`config.mk`:
```
export PLATFORM = ihp-sg13g2
export DESIGN_NAME = mipi_job_dispatcher
export DESIGN_NICKNAME = d
export VERILOG_FILES = /design/src/rtl/mipi_job_dispatcher.sv
export SDC_FILE = /design/constraint.sdc
export NUM_CORES = 2
export LEC_CHECK = 0
export ABC_AREA = 1
export ABC_CLOCK_PERIOD_IN_PS = 2920
export BUFFER_PORTS_ARGS = -buffer_cell sg13g2_buf_2
export CAP_MARGIN = 20
export CORE_ASPECT_RATIO = 0.7
export CORE_UTILIZATION = 44
export CTS_CLUSTER_DIAMETER = 60
export DETAILED_ROUTE_END_ITERATION = 7
export GPL_TIMING_DRIVEN = 0
export HOLD_SLACK_MARGIN = 0.12
export PLACE_DENSITY_LB_ADDON = 0.15
export SKIP_CTS_REPAIR_TIMING = 1
export SLEW_MARGIN = 20
export SYNTH_ARGS = -nofsm -noshare
export SYNTH_HDL_FRONTEND = slang
export SYNTH_SLANG_ARGS = --single-unit
```
`constraint.sdc`:
```
create_clock -name rx_pixel_clk -period 2.92 [get_ports rx_pixel_clk]
set_clock_uncertainty 0.1 [all_clocks]
set_input_delay 0.438 -clock rx_pixel_clk [delete_from_list [all_inputs] [get_ports rx_pixel_clk]]
set_output_delay 0.438 -clock rx_pixel_clk [all_outputs]
set_load 0.05 [all_outputs]
```
`src/rtl/mipi_job_dispatcher.sv`:
```
// Job dispatcher for a MIPI-fed hashing array: buffers received job blocks in a 2-entry FIFO,
// issues them round-robin to idle cores, and funnels found nonces into one result register.
module mipi_job_dispatcher #(
  parameter int NUM_CORES = 4,
  parameter int JOB_W     = 512
) (
  input  logic                         rx_pixel_clk,
  input  logic                         rst_n,
  input  logic [JOB_W-1:0]             job_data,
  input  logic                         job_valid,
  output logic                         job_ready,
  input  logic                         flush,
  output logic [JOB_W-1:0]             core_job,
  output logic [NUM_CORES-1:0]         core_start,
  input  logic [NUM_CORES-1:0]         core_busy,
  input  logic [NUM_CORES-1:0]         core_found,
  input  logic [32*NUM_CORES-1:0]      core_nonce,
  output logic [NUM_CORES-1:0]         core_ack,
  output logic                         result_valid,
  input  logic                         result_ready,
  output logic [31:0]                  result_nonce,
  output logic [$clog2(NUM_CORES)-1:0] result_core,
  output logic                         start_timeout,
  output logic [15:0]                  jobs_issued
);
  localparam int IDX_W = $clog2(NUM_CORES);
  localparam logic [IDX_W-1:0] LAST_IDX = IDX_W'(NUM_CORES - 1);

  typedef enum logic [1:0] {
    S_IDLE  = 2'd0,
    S_ISSUE = 2'd1,
    S_WAIT  = 2'd2
  } state_t;

  // First requester strictly after 'last', wrapping; NUM_CORES is a power of two so the add wraps.
  function automatic logic [IDX_W-1:0] rr_pick(input logic [NUM_CORES-1:0] req,
                                               input logic [IDX_W-1:0]     last);
    logic [IDX_W-1:0] cand;
    logic             hit;
    rr_pick = last;
    hit     = 1'b0;
    for (int k = 1; k <= NUM_CORES; k++) begin
      cand = last + IDX_W'(k);
      if (!hit && req[cand]) begin
        rr_pick = cand;
        hit     = 1'b1;
      end
    end
  endfunction

  function automatic logic [NUM_CORES-1:0] onehot(input logic [IDX_W-1:0] idx);
    onehot = {{(NUM_CORES-1){1'b0}}, 1'b1} << idx;
  endfunction

  logic [JOB_W-1:0]     mem_q [2];
  logic                 wr_ptr_q, wr_ptr_d, rd_ptr_q, rd_ptr_d;
  logic [1:0]           count_q, count_d;
  logic                 ready_q;
  logic                 push_s, pop_s;

  state_t               state_q;
  logic [IDX_W-1:0]     target_q, last_grant_q, grant_s;
  logic [JOB_W-1:0]     job_q;
  logic [NUM_CORES-1:0] start_q;
  logic [3:0]           wait_cnt_q;
  logic                 flushed_q, timeout_q;
  logic [15:0]          issued_q;

  logic                 rv_q, rv_d;
  logic [31:0]          nonce_q, nonce_d;
  logic [IDX_W-1:0]     rcore_q, rcore_d, last_res_q, last_res_d, sel_s;
  logic                 cap_s;
  logic [NUM_CORES-1:0] ack_s;

  // FIFO next state; a flushed-during-flight job must not pop whatever arrived after the flush.
  always_comb begin
    push_s   = job_valid && ready_q && !flush;
    pop_s    = (state_q == S_WAIT) && core_busy[target_q] && !flushed_q && !flush &&
               (count_q != 2'd0);
    wr_ptr_d = wr_ptr_q;
    rd_ptr_d = rd_ptr_q;
    count_d  = count_q;
    if (flush) begin
      wr_ptr_d = 1'b0;
      rd_ptr_d = 1'b0;
      count_d  = 2'd0;
    end else begin
      if (push_s) wr_ptr_d = ~wr_ptr_q;
      else        wr_ptr_d = wr_ptr_q;
      if (pop_s)  rd_ptr_d = ~rd_ptr_q;
      else        rd_ptr_d = rd_ptr_q;
      case ({push_s, pop_s})
        2'b10:   count_d = count_q + 2'd1;
        2'b01:   count_d = count_q - 2'd1;
        default: count_d = count_q;
      endcase
    end
  end

  // FIFO storage and registered ready flag.
  always_ff @(posedge rx_pixel_clk) begin
    if (!rst_n) begin
      wr_ptr_q <= 1'b0;
      rd_ptr_q <= 1'b0;
      count_q  <= 2'd0;
      ready_q  <= 1'b0;
      mem_q[0] <= {JOB_W{1'b0}};
      mem_q[1] <= {JOB_W{1'b0}};
    end else begin
      wr_ptr_q <= wr_ptr_d;
      rd_ptr_q <= rd_ptr_d;
      count_q  <= count_d;
      ready_q  <= (count_d != 2'd2);
      if (push_s) mem_q[wr_ptr_q] <= job_data;
    end
  end

  // Round-robin choices for the next grant and the next result capture.
  always_comb begin
    grant_s    = rr_pick(~core_busy, last_grant_q);
    sel_s      = rr_pick(core_found, last_res_q);
    cap_s      = (!rv_q || result_ready) && (|core_found);
    rv_d       = rv_q;
    nonce_d    = nonce_q;
    rcore_d    = rcore_q;
    last_res_d = last_res_q;
    ack_s      = {NUM_CORES{1'b0}};
    if (cap_s) begin
      rv_d       = 1'b1;
      nonce_d    = core_nonce[{sel_s, 5'd0} +: 32];
      rcore_d    = sel_s;
      last_res_d = sel_s;
      ack_s      = onehot(sel_s);
    end else if (rv_q && result_ready) begin
      rv_d = 1'b0;
    end else begin
      rv_d = rv_q;
    end
  end

  // Dispatch FSM with its registered strobe, job bus, timeout flag and issue counter.
  always_ff @(posedge rx_pixel_clk) begin
    if (!rst_n) begin
      state_q      <= S_IDLE;
      target_q     <= {IDX_W{1'b0}};
      last_grant_q <= LAST_IDX;
      job_q        <= {JOB_W{1'b0}};
      start_q      <= {NUM_CORES{1'b0}};
      wait_cnt_q   <= 4'd0;
      flushed_q    <= 1'b0;
      timeout_q    <= 1'b0;
      issued_q     <= 16'd0;
    end else begin
      case (state_q)
        S_IDLE: begin
          start_q <= {NUM_CORES{1'b0}};
          if ((count_q != 2'd0) && !(&core_busy) && !flush) begin
            target_q <= grant_s;
            job_q    <= mem_q[rd_ptr_q];
            start_q  <= onehot(grant_s);
            state_q  <= S_ISSUE;
          end
        end
        S_ISSUE: begin
          start_q    <= {NUM_CORES{1'b0}};
          wait_cnt_q <= 4'd0;
          state_q    <= S_WAIT;
          if (flush) flushed_q <= 1'b1;
        end
        S_WAIT: begin
          start_q <= {NUM_CORES{1'b0}};
          if (core_busy[target_q]) begin
            last_grant_q <= target_q;
            issued_q     <= issued_q + 16'd1;
            flushed_q    <= 1'b0;
            state_q      <= S_IDLE;
          end else if (wait_cnt_q == 4'd15) begin
            // Core never acknowledged: leave the job queued so the next core retries it.
            timeout_q    <= 1'b1;
            last_grant_q <= target_q;
            flushed_q    <= 1'b0;
            state_q      <= S_IDLE;
          end else begin
            wait_cnt_q <= wait_cnt_q + 4'd1;
            if (flush) flushed_q <= 1'b1;
          end
        end
        default: begin
          start_q <= {NUM_CORES{1'b0}};
          state_q <= S_IDLE;
        end
      endcase
    end
  end

  // Result register and round-robin pointer.
  always_ff @(posedge rx_pixel_clk) begin
    if (!rst_n) begin
      rv_q       <= 1'b0;
      nonce_q    <= 32'd0;
      rcore_q    <= {IDX_W{1'b0}};
      last_res_q <= LAST_IDX;
    end else begin
      rv_q       <= rv_d;
      nonce_q    <= nonce_d;
      rcore_q    <= rcore_d;
      last_res_q <= last_res_d;
    end
  end

  // Ack is combinational so the core drops core_found on the same edge the nonce is captured.
  assign core_ack      = ack_s;
  assign job_ready     = ready_q;
  assign core_job      = job_q;
  assign core_start    = start_q;
  assign result_valid  = rv_q;
  assign result_nonce  = nonce_q;
  assign result_core   = rcore_q;
  assign start_timeout = timeout_q;
  assign jobs_issued   = issued_q;
endmodule

```
==> flow_metrics.tcl <==
set metrics [dict create \
    die_area_um2 331000 \
    core_area_um2 290000 \
    metal4WireLength_um 16900 \
    r2r-start "last_res_q[0]" \
    cp.required_ps 2380 \
    hold_path_class "reg2reg" \
    vdd_drop_max_v 0.0186 \
    preCtsSetupSlack_ps 19.8 \
    vias 66100 \
    drt_iter0_markers 4257 \
    final.min_clock_period_ps 2800 \
    path_clk_slew_ps 20 \
    tritoncts "built" \
    cts_sinks 1610 \
    num_io_pins 1226 \
    port_buffers 1223 \
    drive_gt1_share_pct 15.6 \
    outcome "finished, violations left" \
    rr_worst_depth 20 \
    metal2Wirelength_um 186000 \
    min_to "wait_cnt_q[2]" \
    initial_core_util_pct 44.2 \
    wirelength_um 379000 \
    hold_depth 2 \
    ant_nets 0 \
    fp.dieW_um 681 \
    first_pass_iters 5 \
    numCtsBuffers 259 \
    setup_viol 0 \
    synth-seq-cells 1610 \
    worst-endpoint-arrival_ps 2260 \
    synth_area_per_cell_um2 16.4 \
    power_w 0.0589 \
    cp-end-kind "output pin" \
    placement_rows 119 \
    gr-total-overflow 0 \
    detail_route.wl_per_cell_um 31.5 \
    clk_latency_ps 440 \
    grt_max_degree 17 \
    cp-startpoint "result_ready" \
    drv_fanout 1 \
    grt_usage_pct 14.0 \
    final_cells 12000 \
    vias_per_cell 5.49 \
    well_tap_count 0 \
    cts.path.max_buffers 4 \
    synth_area_um2 128000 \
    synth_cells 7821 \
    gp_congestion 0.563 \
    hold_ws_ps 184 \
    criticalPathCategory "in2out" \
    period_share_pct 95.8 \
    worst_slack_ps 123 \
    yosysUniqueCellTypes 33 \
    final_cell_area_um2 177000 \
    max-cap-violations 0 \
    yosys_warnings 1 \
    leakagePower_nw 8260 \
    critPathMaxFanout 8 \
    synthFlopType "dfrbpq_1" \
    startpoint_type "primary input" \
    drv_slew 0 \
    worstHoldStart "wait_cnt_q[2]" \
    drc 0 \
    max-slew-margin-rel_pct 75.1 \
    layout.nets 12600 \
    dp_hpwl_um 303000 \
    ys_seq_area_share_pct 61.5 \
    grt_pass1_wl_um 526000 \
    num-fill-cells 15000 \
    violations "fanout limit" \
    root_buffer "buf_16" \
    htree_levels 5 \
    r2r-end "result_nonce[17]" \
    die_y_um 487 \
    wl_metal3_um 175000 \
    hold_viol 0 \
    fmax_mhz 358 \
    r2r_slack_ps 130 \
    grt_pass1_vias 64900 \
    powerDensity_nw_per_um2 333 \
    dpl_cell_area_um2 155000 \
    areaGrowthSynthToFinish_pct 37.8 \
    dp.cells 11200 \
    antenna_found_initial 12 \
    worstMarginPinSlew_ps 623 \
]
[where the power goes]
part	internal (W)	switching [W]
clock network	0.0140	0.00703
registers	0.0308	0.000196
logic	0.00267	0.00426
total	0.0474	0.0115
[worst max-delay path by stage]
stage	to	slack (ps)	cells after the start
finish	core_ack[0]	120	12
CTS	core_ack[3]	-390	16
global route	core_ack[2]	-10	18
global placement	core_job[215]	190	7
detailed placement	core_job[212]	20	8
floorplan	core_ack[0]	740	9
[cells in the final DEF (no fill, tap or decap), drive strengths merged]
cell | netlist | routed
or2 | 1 | 1
nand2b | 10 | 10
xnor2 | 4 | 4
nor3 | 24 | 24
xor2 | 2 | 2
dfrbpq | 1610 | 1610
dlygate4sd3 | 0 | 562
inv | 1069 | 1089
o21ai | 1580 | 1580
a21oi | 1083 | 1083
nand3 | 107 | 107
nand3b | 1 | 1
a22oi | 2 | 2
a221oi | 1 | 1
nor2 | 592 | 592
nand2 | 1101 | 1101
a21o | 1 | 1
antennanp | 0 | 3
nor4 | 2 | 2
nor2b | 42 | 42
buf | 584 | 2594
nand4 | 4 | 4
tiehi | 1 | 1610
[worst max-delay path, stage by stage]
cell and delay, ps:
buf_2 60, dlygate4sd3_1 370, nand2b_1 100, nor2b_1 80
buf_2 150, inv_1 50, buf_2 110, buf_1 250
buf_1 160, buf_1 220, nor3_2 100, buf_2 160
[cells by family (layout without fill, tap and decap cells)]
logic type | count (synthesis) | after routing | share of synthesized area, %
compound gates | 2667 | 2667 | 18.9
xor+xnor | 6 | 6 | 0.0679
buf+inv | 1653 | 4245 | 8.52
flops | 1610 | 1610 | 61.5
other cells | 1 | 1613 | 0.00565
simple gates | 1884 | 1884 | 11.1
[per-stage QoR]
stage | TNS, ps | utilization, %
6_report | 0 | 61.0
5_1_grt | -14.6 | 61.0
4_1_cts | -1180 | 57.8
3_5_place_dp | 0 | 53.3
3_3_place_gp | 0 | 52.1
2_1_floorplan | 0 | -
[per-layer routing]
metal | global-route usage [%] | part of all wire [%] | up-vias
Metal1 | - | - | 33200
Metal5 | 0.151 | 0.36 | -
Metal2 | 31.8 | 49 | 30600
Metal4 | 0.553 | 4.4 | 79
Metal3 | 24.0 | 46 | 2110
[cell type report]
type | count | area, um^2 | share of cell area [%]
Sequential cell | 1610 | 78900 | 44.6
Timing Repair Buffer | 2290 | 24000 | 13.6
Clock buffer | 282 | 12700 | 7.21
Multi-Input combinational cell | 4557 | 38600 | 21.8
Buffer | 584 | 5090 | 2.88
Inverter | 1069 | 5840 | 3.30
Clock inverter | 20 | 123 | 0.0697
Tie cell | 1610 | 11700 | 6.60
Antenna cell | 3 | 16.3 | 0.00923
[cells in the mapped netlist (3+ instances only)]
cell type  instances  area share [%]
nand2_1         1097             6.2
buf_8             10            0.18
nand2b_1           8           0.057
nor2b_2           13            0.13
nor2_2            18            0.15
o21ai_1         1580              11
nor2b_1           29            0.20
xnor2_1            4           0.045
inv_1           1064             4.5
nand4_1            4           0.034
nor3_1            21            0.15
nand3_1          107            0.76
buf_1            284             1.6
nor2_1           574             3.2
nand2_2            4           0.034
dfrbpq_1        1610              61
nor3_2             3           0.038
buf_2            277             2.0
a21oi_2            9            0.10
buf_16             3            0.11
a21oi_1         1074             7.6
inv_4              3           0.025
buf_4             10            0.11
[state kept, by name, summed over array words and instances (netlist names)]
| register | count |
|---|---|
| wr_ptr_q | 1 |
| last_grant_q | 2 |
| count_q | 2 |
| start_timeout | 1 |
| result_nonce | 32 |
| rd_ptr_q | 1 |
| core_job | 512 |
| core_start | 4 |
| job_ready | 1 |
| state_q | 2 |
| target_q | 2 |
| wait_cnt_q | 4 |
| last_res_q | 2 |
| flushed_q | 1 |
| jobs_issued | 16 |
| result_core | 2 |
| mem_q | 1024 |
| result_valid | 1 |
(Power assumes the default switching activity.)
